==> src/rtl/stack_mask_sequencer.sv <==
// Walks a push/pop register mask and issues one stack bus request per set bit,
// lowest-first for pushes and highest-first for pops, while tracking the stack pointer.
module stack_mask_sequencer #(
    parameter int MASK_W     = 16,
    parameter int ADDR_W     = 16,
    parameter int WORD_BYTES = 2,
    parameter int IDX_W      = $clog2(MASK_W)
) (
    input  logic              clk,
    input  logic              reset_n,
    input  logic              start,
    input  logic              is_pop,
    input  logic [MASK_W-1:0] mask,
    input  logic [ADDR_W-1:0] sp_in,
    input  logic              abort,
    output logic              busy,
    output logic              req_valid,
    input  logic              req_ready,
    output logic [IDX_W-1:0]  req_index,
    output logic [ADDR_W-1:0] req_addr,
    output logic              req_write,
    output logic              done,
    output logic [ADDR_W-1:0] sp_out
);

    localparam logic [ADDR_W-1:0] STEP = ADDR_W'(WORD_BYTES);

    typedef enum logic [1:0] {IDLE, RUN, DONE} state_t;

    state_t            state, state_next;
    logic [MASK_W-1:0] remaining, remaining_next;
    logic [ADDR_W-1:0] sp, sp_next;
    logic [ADDR_W-1:0] sp_out_q, sp_out_next;
    logic              mode, mode_next;
    logic [IDX_W-1:0]  low_idx, high_idx, sel_idx;
    logic              run, handshake;

    // Priority encoders over the registered mask; the later assignment wins.
    always_comb begin
        low_idx  = '0;
        high_idx = '0;
        for (int i = MASK_W - 1; i >= 0; i--) begin
            if (remaining[i]) low_idx = IDX_W'(i);
        end
        for (int i = 0; i < MASK_W; i++) begin
            if (remaining[i]) high_idx = IDX_W'(i);
        end
    end

    assign sel_idx   = mode ? high_idx : low_idx;
    assign run       = (state == RUN);
    assign handshake = run && req_ready;

    always_comb begin
        state_next     = state;
        remaining_next = remaining;
        sp_next        = sp;
        sp_out_next    = sp_out_q;
        mode_next      = mode;
        case (state)
            IDLE: begin
                if (start) begin
                    remaining_next = mask;
                    sp_next        = sp_in;
                    mode_next      = is_pop;
                    if (mask == '0) begin
                        state_next  = DONE;
                        sp_out_next = sp_in;
                    end else begin
                        state_next = RUN;
                    end
                end
            end
            RUN: begin
                if (handshake) begin
                    remaining_next = remaining & ~(MASK_W'(1) << sel_idx);
                    sp_next        = mode ? (sp + STEP) : (sp - STEP);
                    if (remaining_next == '0) begin
                        state_next  = DONE;
                        sp_out_next = sp_next;
                    end
                end
            end
            DONE: state_next = IDLE;
            default: state_next = IDLE;
        endcase
        // Abort drops everything, including a start seen in the same cycle.
        if (abort) begin
            state_next     = IDLE;
            remaining_next = '0;
            sp_next        = sp;
            mode_next      = mode;
            sp_out_next    = sp_out_q;
        end
    end

    always_ff @(posedge clk or negedge reset_n) begin
        if (!reset_n) begin
            state     <= IDLE;
            remaining <= '0;
            sp        <= '0;
            sp_out_q  <= '0;
            mode      <= 1'b0;
        end else begin
            state     <= state_next;
            remaining <= remaining_next;
            sp        <= sp_next;
            sp_out_q  <= sp_out_next;
            mode      <= mode_next;
        end
    end

    // Request outputs decode only registered state and read as zero outside RUN.
    assign busy      = run;
    assign req_valid = run;
    assign req_write = run && !mode;
    assign req_index = run ? sel_idx : '0;
    assign req_addr  = run ? (mode ? sp : (sp - STEP)) : '0;
    assign done      = (state == DONE);
    assign sp_out    = sp_out_q;

endmodule

==> config.mk <==
export PLATFORM = ihp-sg13g2
export DESIGN_NAME = stack_mask_sequencer
export DESIGN_NICKNAME = d
export VERILOG_FILES = /design/src/rtl/stack_mask_sequencer.sv
export SDC_FILE = /design/constraint.sdc
export NUM_CORES = 1
export LEC_CHECK = 0
export BUFFER_PORTS_ARGS = -buffer_cell sg13g2_buf_4
export CORE_MARGIN = 25
export CORE_UTILIZATION = 40
export DETAILED_ROUTE_END_ITERATION = 16
export MAX_ROUTING_LAYER = Metal4
export SYNTH_ARGS = -nofsm -noshare
export SYNTH_HDL_FRONTEND = slang
export SYNTH_SLANG_ARGS = --single-unit
==> constraint.sdc <==
create_clock -name clk -period 1.95 [get_ports clk]
set_clock_uncertainty 0.1 [all_clocks]
set_input_delay 0.2925 -clock clk [delete_from_list [all_inputs] [get_ports clk]]
set_output_delay 0.2925 -clock clk [all_outputs]
set_load 0.05 [all_outputs]
==> ihp-sg13g2_excerpts/config.mk <==
# From ihp-sg13g2/config.mk (excerpt)
# A value set with ?= is a default, which the design's own settings replace.
export DONT_USE_CELLS += \
sg13g2_lgcp_1 \
sg13g2_sighold \
sg13g2_slgcp_1 \
sg13g2_dfrbp_2
export MIN_ROUTING_LAYER    ?= Metal2
export MAX_ROUTING_LAYER    ?= Metal5
==> ihp-sg13g2_excerpts/tech.lef <==
# From ihp-sg13g2/lef/sg13g2_tech.lef (excerpt)
LAYER Metal1
  TYPE ROUTING ;
  DIRECTION HORIZONTAL ;
  PITCH 0.42 ;
  WIDTH 0.16 ;
END Metal1
LAYER Metal2
  TYPE ROUTING ;
  DIRECTION VERTICAL ;
  PITCH 0.48 ;
  WIDTH 0.20 ;
END Metal2
LAYER Metal3
  TYPE ROUTING ;
  DIRECTION HORIZONTAL ;
  PITCH 0.42 ;
  WIDTH 0.20 ;
END Metal3
LAYER Metal4
  TYPE ROUTING ;
  DIRECTION VERTICAL ;
  PITCH 0.48 ;
  WIDTH 0.20 ;
END Metal4
LAYER Metal5
  TYPE ROUTING ;
  DIRECTION HORIZONTAL ;
  PITCH 0.42 ;
  WIDTH 0.20 ;
END Metal5
# From ihp-sg13g2/lef/sg13g2_stdcell.lef (excerpt)
SITE CoreSite
  CLASS CORE ;
  SIZE 0.48 BY 3.78 ;
END CoreSite
==> ihp-sg13g2_excerpts/setRC.tcl <==
# From ihp-sg13g2/setRC.tcl (excerpt)
# Resistance in kohm and capacitance in pF, per um of wire. Final timing uses extracted values instead.
set_layer_rc -layer Metal2 -resistance 2.53519E-03 -capacitance 1.69121E-04
set_layer_rc -layer Metal3 -resistance 1.54329E-03 -capacitance 1.82832E-04
set_layer_rc -layer Metal4 -resistance 6.31424E-04 -capacitance 1.66454E-04
set_layer_rc -layer Metal5 -resistance 6.84051E-04 -capacitance 8.57431E-05
set_wire_rc -signal -resistance 2.07259E-03 -capacitance 1.73072E-04
set_wire_rc -clock -resistance 2.48603E-03 -capacitance 1.44812E-04
==> ihp-sg13g2_excerpts/cells.lib <==
/* An excerpt, not the whole library; the values are those that the flow read. Cells: for some kinds
   of gate, the type with the most total area after synthesis of the first run. It also covers part
   of the worst setup path after layout of the first run. Some of that path's arcs have their delay
   table, in full. Everything else is left out. */
/* ihp-sg13g2/lib/sg13g2_stdcell_typ_1p20V_25C.lib */
library (sg13g2_stdcell_typ_1p20V_25C) {
  delay_model : table_lookup;
  capacitive_load_unit (1,pf);
  leakage_power_unit : "1pW";
  time_unit : "1ns";
  voltage_unit : "1V";
  nom_temperature : 25;
  nom_voltage : 1.2;
  operating_conditions (sg13g2_stdcell_typ_1p20V_25C) {
    process : 1;
    temperature : 25;
    voltage : 1.2;
  }
  lu_table_template (TIMING_DELAY_7x7ds1) {
    variable_1 : input_net_transition;
    variable_2 : total_output_net_capacitance;
  }
  cell (sg13g2_and4_2) {
    area : 16.3296;
    pin (X) {
      direction : "output";
      function : "(A*B*C*D)";
      timing () {
        related_pin : "B";
        timing_sense : positive_unate;
        timing_type : combinational;
        cell_rise (TIMING_DELAY_7x7ds1) {
          index_1 ("0.0186, 0.0966, 0.174, 0.3294, 0.6408, 1.263, 2.5074");
          index_2 ("0.001, 0.0468, 0.078, 0.1296, 0.216, 0.36, 0.6");
          values ( \
            "0.155848, 0.25536, 0.30266, 0.376285, 0.496737, 0.69657, 1.02923", \
            "0.186775, 0.286222, 0.333966, 0.40784, 0.528726, 0.729299, 1.0614", \
            "0.213057, 0.31363, 0.361474, 0.435589, 0.556512, 0.756445, 1.08883", \
            "0.255704, 0.359395, 0.407489, 0.482379, 0.603375, 0.803227, 1.13588", \
            "0.320903, 0.430683, 0.48027, 0.554422, 0.675076, 0.875278, 1.20759", \
            "0.414826, 0.538418, 0.589043, 0.663242, 0.784082, 0.982781, 1.3152", \
            "0.547761, 0.693038, 0.749237, 0.828113, 0.949777, 1.14785, 1.47862" \
          );
        }
      }
    }
    pin (A) {
      direction : "input";
      capacitance : 0.00237367;
    }
    pin (B) {
      direction : "input";
      capacitance : 0.00249258;
    }
    pin (C) {
      direction : "input";
      capacitance : 0.00249039;
    }
    pin (D) {
      direction : "input";
      capacitance : 0.0024971;
    }
  }
  cell (sg13g2_buf_8) {
    area : 23.5872;
    cell_leakage_power : 692.69;
    pin (X) {
      direction : "output";
      function : "A";
    }
    pin (A) {
      direction : "input";
      capacitance : 0.00856578;
    }
  }
  cell (sg13g2_dfrbpq_1) {
    area : 48.9888;
    cell_leakage_power : 510.516;
    pin (Q) {
      direction : "output";
      function : "IQ";
    }
    pin (CLK) {
      direction : "input";
      capacitance : 0.00276968;
    }
    pin (D) {
      direction : "input";
      capacitance : 0.00141962;
    }
    pin (RESET_B) {
      direction : "input";
      capacitance : 0.00508666;
    }
    ff (IQ,IQN) {
      clear : "RESET_B'";
      clocked_on : "CLK";
      next_state : "D";
    }
  }
  cell (sg13g2_dfrbpq_2) {
    area : 50.8032;
    pin (Q) {
      direction : "output";
      function : "IQ";
      timing () {
        related_pin : "CLK";
        timing_sense : non_unate;
        timing_type : rising_edge;
        cell_fall (TIMING_DELAY_7x7ds1) {
          index_1 ("0.0186, 0.0966, 0.174, 0.3294, 0.6408, 1.263, 2.5074");
          index_2 ("0.001, 0.0468, 0.078, 0.1296, 0.216, 0.36, 0.6");
          values ( \
            "0.166796, 0.229169, 0.264228, 0.321604, 0.417295, 0.576601, 0.841756", \
            "0.204373, 0.266674, 0.301771, 0.359087, 0.454836, 0.614001, 0.879566", \
            "0.229688, 0.291984, 0.327085, 0.384473, 0.480137, 0.639458, 0.904642", \
            "0.266348, 0.328652, 0.363775, 0.42114, 0.516847, 0.676008, 0.941281", \
            "0.317347, 0.379652, 0.414753, 0.472102, 0.567793, 0.727, 0.992259", \
            "0.386113, 0.448498, 0.483598, 0.540978, 0.636648, 0.795895, 1.06114", \
            "0.47277, 0.535037, 0.570129, 0.627507, 0.723248, 0.882508, 1.14765" \
          );
        }
      }
    }
    pin (CLK) {
      direction : "input";
      capacitance : 0.00277906;
    }
    pin (D) {
      direction : "input";
      capacitance : 0.00142328;
    }
    pin (RESET_B) {
      direction : "input";
      capacitance : 0.00513072;
    }
    ff (IQ,IQN) {
      clear : "RESET_B'";
      clocked_on : "CLK";
      next_state : "D";
    }
  }
  cell (sg13g2_nand2_1) {
    area : 7.2576;
    cell_leakage_power : 81.2456;
    pin (Y) {
      direction : "output";
      function : "!(A*B)";
    }
    pin (A) {
      direction : "input";
      capacitance : 0.00288593;
    }
    pin (B) {
      direction : "input";
      capacitance : 0.00297812;
    }
  }
  cell (sg13g2_nor2_1) {
    area : 7.2576;
    cell_leakage_power : 82.9235;
    pin (Y) {
      direction : "output";
      function : "!(A+B)";
    }
    pin (A) {
      direction : "input";
      capacitance : 0.00304068;
    }
    pin (B) {
      direction : "input";
      capacitance : 0.00291906;
    }
  }
  cell (sg13g2_o21ai_1) {
    area : 9.072;
    cell_leakage_power : 126.64;
    pin (Y) {
      direction : "output";
      function : "!((A1+A2)*B1)";
    }
    pin (A1) {
      direction : "input";
      capacitance : 0.00337155;
    }
    pin (A2) {
      direction : "input";
      capacitance : 0.0033406;
    }
    pin (B1) {
      direction : "input";
      capacitance : 0.00320963;
    }
  }
}
# After elaboration in Yosys (flattened, before gate mapping)
# Cells that the tools add are included.
# op_classes
eq_ne	9
n_reduce_logical	13
bitwise	3
addsub	2
n_shift	1
mux	54
# ops
operator	count
16-bit 2-to-1 mux	12
4-bit 2-to-1 mux	32
16-bit case mux with 2 select lines	3
16-bit logical NOT	2
16-bit by 2-bit adder with 16-bit output, second input constant	1
16-bit AND	1
16-bit inverter	1
1-bit by 4-bit left shift with 16-bit output, first input constant	1
16-bit by 2-bit subtractor with 16-bit output, second input constant	1
2-bit 2-to-1 mux	5
3-bit AND reduction	3
3-bit by 2-bit != test with 1-bit output, second input constant	2
6-bit AND reduction	1
2-bit by 1-bit != test with 1-bit output, second input constant	2
2-bit != test, second input constant	2
2-bit case mux with 2 select lines	1
4-bit AND reduction	1
3-bit != test, second input constant	1
3-bit nonzero test	1
2-bit by 1-bit equality test with 1-bit output, second input constant	1
2-bit equality test, second input constant	1
1-bit logical AND	2
2-bit logical NOT	1
2-bit nonzero test	1
other kinds (3)	3
# word_totals
reg_bits	51
out_inout_bits	40
word_cells	87

# Logic depth before layout (Yosys ltp)
# Gate-level depths: netlist of the first run.
# depth
word_depth	25
ltp_mapped	14
depth_no_buf	9

# Least setup slack after synthesis of the first run
# OpenSTA, ideal clock, no wires.
# synth_path
kind	reg2reg
start	register remaining[6]
end	register sp_out_q[3], in the netlist sp_out[3]
path_stages_with_launch	13
n_path_buf	3
arrival_time_ns	1.727
slack_ns	0.000
cell_sequence	dfrbpq_1 -> buf_16 -> or2_2 -> a21o_1 -> a21o_1 -> a221oi_1 -> buf_4 -> and4_2 -> nor3_1 -> or4_1 -> buf_8 -> or4_2 -> nand3_1
# synth_via
elab_chain_cells	17
# synth_lines
item	line_no	rtl
start, declared	31	logic [MASK_W-1:0] remaining, remaining_next;
start signal, assigned	106	remaining <= remaining_next;
4-bit 2-to-1 mux (10 in series)	46	if (remaining[i]) high_idx = IDX_W'(i);
4-bit 2-to-1 mux	50	assign sel_idx = mode ? high_idx : low_idx;
1-bit by 4-bit left shift with 16-bit output	76	remaining_next = remaining & ~(MASK_W'(1) << sel_idx);
16-bit inverter	76	
16-bit AND (*)	76	
16-bit logical NOT (*)	78	if (remaining_next == '0) begin
2-bit by 1-bit != test with 1-bit output (no line) (*)	--	
6-bit AND reduction (no line) (*)	--	
end signal, assigned	108	sp_out_q <= sp_out_next;
end, declared	33	logic [ADDR_W-1:0] sp_out_q, sp_out_next;
# Every way passes the cells marked *; elsewhere a longest branch is shown, timed or not.
# A chain may end at the register's enable or synchronous reset.

# Worst setup path after layout of the first run
# layout_path
start	register remaining[11]
end	register sp_out_q[13], in the netlist sp_out[13]
# layout_via
elab_chain_cells	19
# layout_lines
item	line_no	rtl
4-bit 2-to-1 mux (12 in series)	43	if (remaining[i]) low_idx = IDX_W'(i);
4-bit 2-to-1 mux	50	
1-bit by 4-bit left shift with 16-bit output	76	
16-bit inverter	76	
16-bit AND (*)	76	
16-bit logical NOT (*)	78	
2-bit by 1-bit != test with 1-bit output (no line) (*)	--	
6-bit AND reduction (no line) (*)	--	
# Marks and branches as above.

# Use of the excerpt's cells after synthesis of the first run
# synth_cells_by_type
cell	count	area_um2
dfrbpq_1	51	2498.4
nor2_1	61	442.7
nand2_1	58	420.9
buf_8	17	401.0
o21ai_1	44	399.2
and4_2	2	32.7
types not in the excerpt (30)	341	3847.7
total	574	8042.6

# Slew, load and delay along the final worst setup path of the first run
# Extracted parasitics: loads include the wires, and delays are computed at the effective capacitance, not at the whole load.
# layout_path_start
kind	reg2reg
launch_clock_arrival_ns	0.1802
# layout_arcs
cell	pins	edges	input_wire_delay_ns	in_slew_ns	output_load_pF	cell_delay_ns
dfrbpq_2	CLK -> Q	rise -> fall	0.0000	0.0330	0.0378	0.2229
buf_1	A -> X	fall -> fall	0.0013	0.0708	0.0130	0.1046
nand2b_1	B -> Y	fall -> rise	0.0001	0.0494	0.0064	0.0537
a21oi_1	A2 -> Y	rise -> fall	0.0001	0.0446	0.0036	0.0646
or2_2	B -> X	fall -> fall	0.0000	0.0459	0.0137	0.1480
a221oi_1	A2 -> Y	fall -> rise	0.0002	0.0475	0.0087	0.1987
buf_2	A -> X	rise -> rise	0.0001	0.1753	0.0339	0.1698
buf_2	A -> X	rise -> rise	0.0004	0.0813	0.0102	0.1003
and4_2	B -> X	rise -> rise	0.0002	0.0340	0.0079	0.1769
nor3_2	B -> Y	rise -> fall	0.0001	0.0510	0.0112	0.0509
nor4_2	B -> Y	fall -> rise	0.0001	0.0437	0.0165	0.2074
buf_2	A -> X	rise -> rise	0.0002	0.1922	0.0384	0.1814
nand4_1	A -> Y	rise -> fall	0.0002	0.0899	0.0115	0.1679
nand3_1	B -> Y	fall -> rise	0.0003	0.1647	0.0036	0.0814
# layout_path_end
arrival_time_ns	2.1121
t_required_ns	1.9063
slack_ns	-0.2058

==> results.toml, run 1 <==
[run_status]
status = "complete, but fails checks"
violations = "setup timing"

[synth]
synth_ff_type = "dfrbpq_1"
netlist_instances = 574
yosys_warnings = 1
ys_seq_area_frac = 0.311
synth.avg_cell_area_sq_um = 14.0
synth-seq-cells = 51
syn-cell-area_sq_um = 8040
synth.distinct_cells = 36
syn_nets = 612

[power_and_ir_drop]
intPower_uw = 3740
netSwitchingFraction = 0.403
power.leakage_uw = 0.663
power.density_nw_per_um2 = 617
pwr-share-comb = 0.567
finalPower_uw = 6270
p_clk_frac = 0.107
power_switching_uw = 2530
p_seq_frac = 0.327
vdd_ir_drop_max_mv = 10.9

[clock_tree]
cts_tree = "done"
cts.path.max_buffers = 2
clk_pin_slew_worst_paths_ns = 0.03
cts-root-buf = "buf_8"
cts.htree.levels = 3
cts.sinks = 51
cts_hold_buf = 0
clock_latency_ns = 0.19
numCtsBuffers = 9

[critical_path]
r2r-end = "sp_out[13]"
reg2reg_depth = 13
worstSetupEndpointType = "register"
arrival_ns = 2.11
cp_data_required_time_ns = 1.91
start_kind = "register"
crit_chain = "buf_1 > nand2b_1 > a21oi_1 > or2_2 > a221oi_1 > buf_2 > buf_2 > and4_2 > nor3_2 > nor4_2 > buf_2 > nand4_1 > nand3_1"
cpLargestDelayFamily = "simple AND/OR/NAND/NOR gates"
path_max_fanout = 8
r2r-start = "remaining[11]"
cp_slowest_cell = "dfrbpq_2"
rrSetupSlack_ns = -0.21
cp_common_cell = "buf_2"
crit_buf_inv = 4
crit_type = "reg -> reg"
critPathMaxStageDelay_ns = 0.22

[global_routing]
grt_max_degree = 9
grt-ovfl-total = 0
grt_usage = 0.109
grt_pass1_wl_um = 33000
antenna_found_initial = 0
grt_pass1_vias = 4914

[floorplan]
placementRows = 37
tap-cell-count = 0
die_y_um = 192
start_util = 0.408
core_sq_um = 19700
pin_count = 78
die_width_um = 192
die_area_sq_um = 36800

[timing]
layout_setup_ws_ns = -0.206
period_minus_slack_ns = 2.16
slew_headroom = 0.884
drv_fanout = 0
max_freq_mhz = 464
hold_violations = 0
setup_tns_ns = -2.69
period_share = 1.11
fin_hold_ws_ns = 0.173
rsz0062_at_grt = "yes"
worst_slew_pin_slew_ns = 0.292
setup_viol = 18
maxSlewViolCount = 0

[drt]
dr_wl_metal4_um = 1430
drt_iter0_drc = 268
vias = 5019
drtAntennaViolNets = 0
wl_per_cell_um = 28.1
drt-metal2-wl_um = 10800
wl_metal3_um = 9740
drcViolationCount = 0
firstDrtPassIters = 4
via_per_inst = 6.43
wirelength_um = 21900

[worst_hold_path]
hold-path-endpoint = "state[0]"
whs_path_depth = 2
min-delay-start = "abort"
hold_class = "in -> reg"

[cells_and_area]
final_common_cell = "buf_1"
drive_gt1_frac = 0.234
fillCellCount = 1153
diodes = 0
nets = 814
syn_to_final_growth_pct = 26.3
mostFrequentLayoutCells = "140 x buf_1, 83 x buf_4, 58 x nor2_1, 56 x nand2_1, 44 x o21ai_1"

[placement]
gp_congestion = 0.633
portBuffers = 77
dp_hpwl_um = 17100
place_ws_ns = -0.165

[job]
drv_cap = 0
-- flip-flops by register name (all words and copies together), names as in the netlist --
signal / cells
mode: 1
remaining: 16
sp: 16
sp_out: 16
state: 2
-- layer usage --
metal   part of all wire  track usage  up-vias
Metal1                 -            -     2460
Metal2              0.49        0.192     2318
Metal3              0.44        0.128      241
Metal4             0.065      0.00134        0
Metal5                 0            -        -
-- timing repair --
action,CTS,global route
hold endpoints to repair,0,0
gates resized for setup,24,36
endpoints found under the setup margin,18,36
setup buffers,20,15
pin swaps,26,47
-- power by group through the flow --
stage / sequential [uW] / combinational [uW] / clock (uW)
6_report: 2050 / 3550 / 668
4_1_cts: 2030 / 3260 / 673
3_3_place_gp: 2030 / 3020 / 0
3_5_place_dp: 2040 / 3070 / 0
2_1_floorplan: 2100 / 2210 / 0
5_1_grt: 2080 / 3830 / 716
-- area by class of cell --
type                       instances  area, sq um  share of cell area
inverter                          17         92.5             0.00911
multi-input combinational        438         4580               0.451
clock buffer                      11          227              0.0223
sequential                        51         2520               0.248
timing repair buffer             259         2710               0.267
clock inverter                     5         27.2             0.00268
-- through the flow --
stage / cells / util / instance area, sq um
6_report: 781 / 0.515 / 10200
5_1_grt: 781 / 0.515 / 10200
4_1_cts: 767 / 0.498 / 9830
3_5_place_dp: 731 / 0.470 / 9290
3_3_place_gp: 731 / 0.470 / 9290
2_1_floorplan: 574 / - / 8050
-- worst max-delay path by stage --
stage | endpoint | start | cells after the start
2_1_floorplan | sp_out[3] | remaining[6] | 12
3_3_place_gp | sp_out[11] | remaining[5] | 12
3_5_place_dp | sp_out[11] | remaining[3] | 12
4_1_cts | sp_out[11] | remaining[3] | 13
5_1_grt | sp_out[2] | remaining[5] | 14
6_report | sp_out[13] | remaining[11] | 13
-- cells in the mapped netlist (all sizes together) (8+ instances only) --
cell type,number,area [sq um]
mux2,10,181
nand2b,13,118
nor2b,18,163
nor2,62,454
xnor2,17,247
a221oi,19,276
a21oi,26,236
nor3,26,236
dfrbpq,51,2500
buf,67,1050
nor4,19,250
and4,9,134
or2,8,81.6
nand4,17,185
o21ai,44,399
a22oi,18,195
nand2,58,421
and2,19,172
nand3,26,236
xor2,8,116
inv,17,92.5
-- kinds of logic (layout without fill, tap and decap cells) --
kind of cell / count (synthesis) / in the layout / share of synthesized area
AOI/OAI and AO/OA: 110 / 110 / 0.142
and+or+nand+nor: 293 / 293 / 0.335
xor gates and xnor gates: 25 / 25 / 0.0451
DFF: 51 / 51 / 0.311
buffers and inverters: 85 / 292 / 0.144
muxes: 10 / 10 / 0.0226
-- worst register-to-register path, delay by kind of cell (launching register included) --
family,cells,stage delay [ns]
compound gates,2,0.26
simple gates,7,0.89
flops,1,0.22
buf+inv,4,0.56
No activity file was read; power rests on OpenSTA's default activity.
==> run 2: changes to the inputs <==
--- a/config.mk
+++ b/config.mk
@@ -10,6 +10,7 @@
 export CORE_UTILIZATION = 40
 export DETAILED_ROUTE_END_ITERATION = 16
 export MAX_ROUTING_LAYER = Metal4
+export REMOVE_ABC_BUFFERS = 1
 export SYNTH_ARGS = -nofsm -noshare
 export SYNTH_HDL_FRONTEND = slang
 export SYNTH_SLANG_ARGS = --single-unit
==> results.toml, run 2 (synthesis results as in run 1) <==
[run_status]
status = "complete, but fails checks"
violations = "setup timing"

[clock_tree]
cts.htree.levels = 3
numCtsBuffers = 9
cts_tree = "done"
cts_hold_buf = 0
cts-root-buf = "buf_8"
cts.path.max_buffers = 2
clk_pin_slew_worst_paths_ns = 0.04
cts.sinks = 51
clock_latency_ns = 0.18

[global_routing]
grt_max_degree = 9
grt_pass1_wl_um = 32200
grt_usage = 0.104
grt-ovfl-total = 0
antenna_found_initial = 0
grt_pass1_vias = 4902

[timing]
setup_tns_ns = -2.02
period_minus_slack_ns = 2.10
fin_hold_ws_ns = 0.191
slew_headroom = 0.856
maxSlewViolCount = 0
rsz0062_at_grt = "yes"
setup_viol = 18
worst_slew_pin_slew_ns = 0.360
max_freq_mhz = 476
period_share = 1.08
drv_fanout = 0
layout_setup_ws_ns = -0.152
hold_violations = 0

[critical_path]
crit_chain = "or2_2 > a21o_1 > a21o_1 > a221oi_1 > buf_2 > and4_2 > nor3_2 > or4_1 > buf_4 > or4_2 > nand3_1"
cp_slowest_cell = "a221oi_1"
r2r-start = "remaining[3]"
cp_common_cell = "a21o_1"
crit_type = "reg -> reg"
arrival_ns = 2.06
rrSetupSlack_ns = -0.15
worstSetupEndpointType = "register"
start_kind = "register"
critPathMaxStageDelay_ns = 0.28
reg2reg_depth = 11
r2r-end = "sp_out[3]"
cp_data_required_time_ns = 1.91
path_max_fanout = 5

[worst_hold_path]
hold_class = "in -> reg"
hold-path-endpoint = "sp[1]"
min-delay-start = "sp_in[1]"
whs_path_depth = 3

[floorplan]
placementRows = 37
die_area_sq_um = 36800
die_width_um = 192
start_util = 0.408
pin_count = 78
tap-cell-count = 0
die_y_um = 192
core_sq_um = 19700

[drt]
via_per_inst = 6.31
drtAntennaViolNets = 0
drt_iter0_drc = 390
wl_per_cell_um = 26.7
wirelength_um = 21000
vias = 4972
firstDrtPassIters = 6
drcViolationCount = 0

[cells_and_area]
syn_to_final_growth_pct = 26.5
drive_gt1_frac = 0.239
diodes = 0
fillCellCount = 1164
final_core_util = 0.515
mostFrequentLayoutCells = "148 x buf_1, 86 x buf_4, 56 x nand2_1, 55 x nor2_1, 44 x o21ai_1"
final_common_cell = "buf_1"
fin_cells = 788
nets = 823

[power_and_ir_drop]
vdd_ir_drop_max_mv = 9.36
power.leakage_uw = 0.660
power.density_nw_per_um2 = 602

[placement]
dp_cells = 733
gp_congestion = 0.626
portBuffers = 77
dp_hpwl_um = 16400

[job]
drv_cap = 0
[run 2: cell types whose count changed in the layout (fill, tap and decap cells not counted), sizes merged]
cell / before / now
buf: 270 / 277
[run 2: final cells by class]
| cell class | count | area [sq um] | area share |
|---|---|---|---|
| sequential | 51 | 2530 | 0.248 |
| timing repair buffer | 268 | 2750 | 0.270 |
| inverter | 17 | 92.5 | 0.00910 |
| clock inverter | 5 | 27.2 | 0.00268 |
| multi-input combinational | 438 | 4570 | 0.449 |
| clock buffer | 9 | 212 | 0.0209 |
[run 2: per-stage QoR]
stage / total power [uW] / setup WS [ns] / instance area, sq um
floorplan: 3790 / -1.10 / 6980
global placement: 5020 / -0.120 / 9300
detailed placement: 5080 / -0.153 / 9300
CTS: 5900 / -0.0566 / 9920
global route: 6480 / -0.278 / 10200
finish: 6130 / -0.152 / 10200
[run 2: how the worst max path moves through the flow]
stage                  startpoint   endpoint  slack (ns)
finish               remaining[3]  sp_out[3]       -0.15
global route        remaining[14]  sp_out[5]       -0.28
CTS                  remaining[6]  sp_out[3]       -0.06
detailed placement  remaining[12]  sp_out[3]       -0.15
global placement     remaining[6]  sp_out[3]       -0.12
floorplan                state[1]       mode       -1.10
[run 2: metal layers]
metal   share of wire  track usage  up-vias  routed length, um
Metal4          0.064      0.00159        0               1350
Metal1              -            -     2484                  -
Metal2           0.51        0.194     2257              10800
Metal5              0            -        -                  0
Metal3           0.42        0.114      231               8840
[run 2: power breakdown]
part | internal, uW | total [uW] | switching (uW)
logic | 1490 | 3420 | 1930
registers | 1840 | 2080 | 234
clock network | 348 | 632 | 284
[run 2: worst max-delay path, delay by kind of cell, from the launching register on]
family,cells,cell delay [ns]
buf+inv,2,0.28
flops,1,0.20
compound gates,3,0.51
simple gates,6,0.89
[run 2: timing repair]
item | 4_1_cts | 5_1_grt
endpoints found under the setup margin | 20 | 39
pin swaps | 43 | 46
setup buffers | 24 | 18
gates resized for setup | 39 | 30
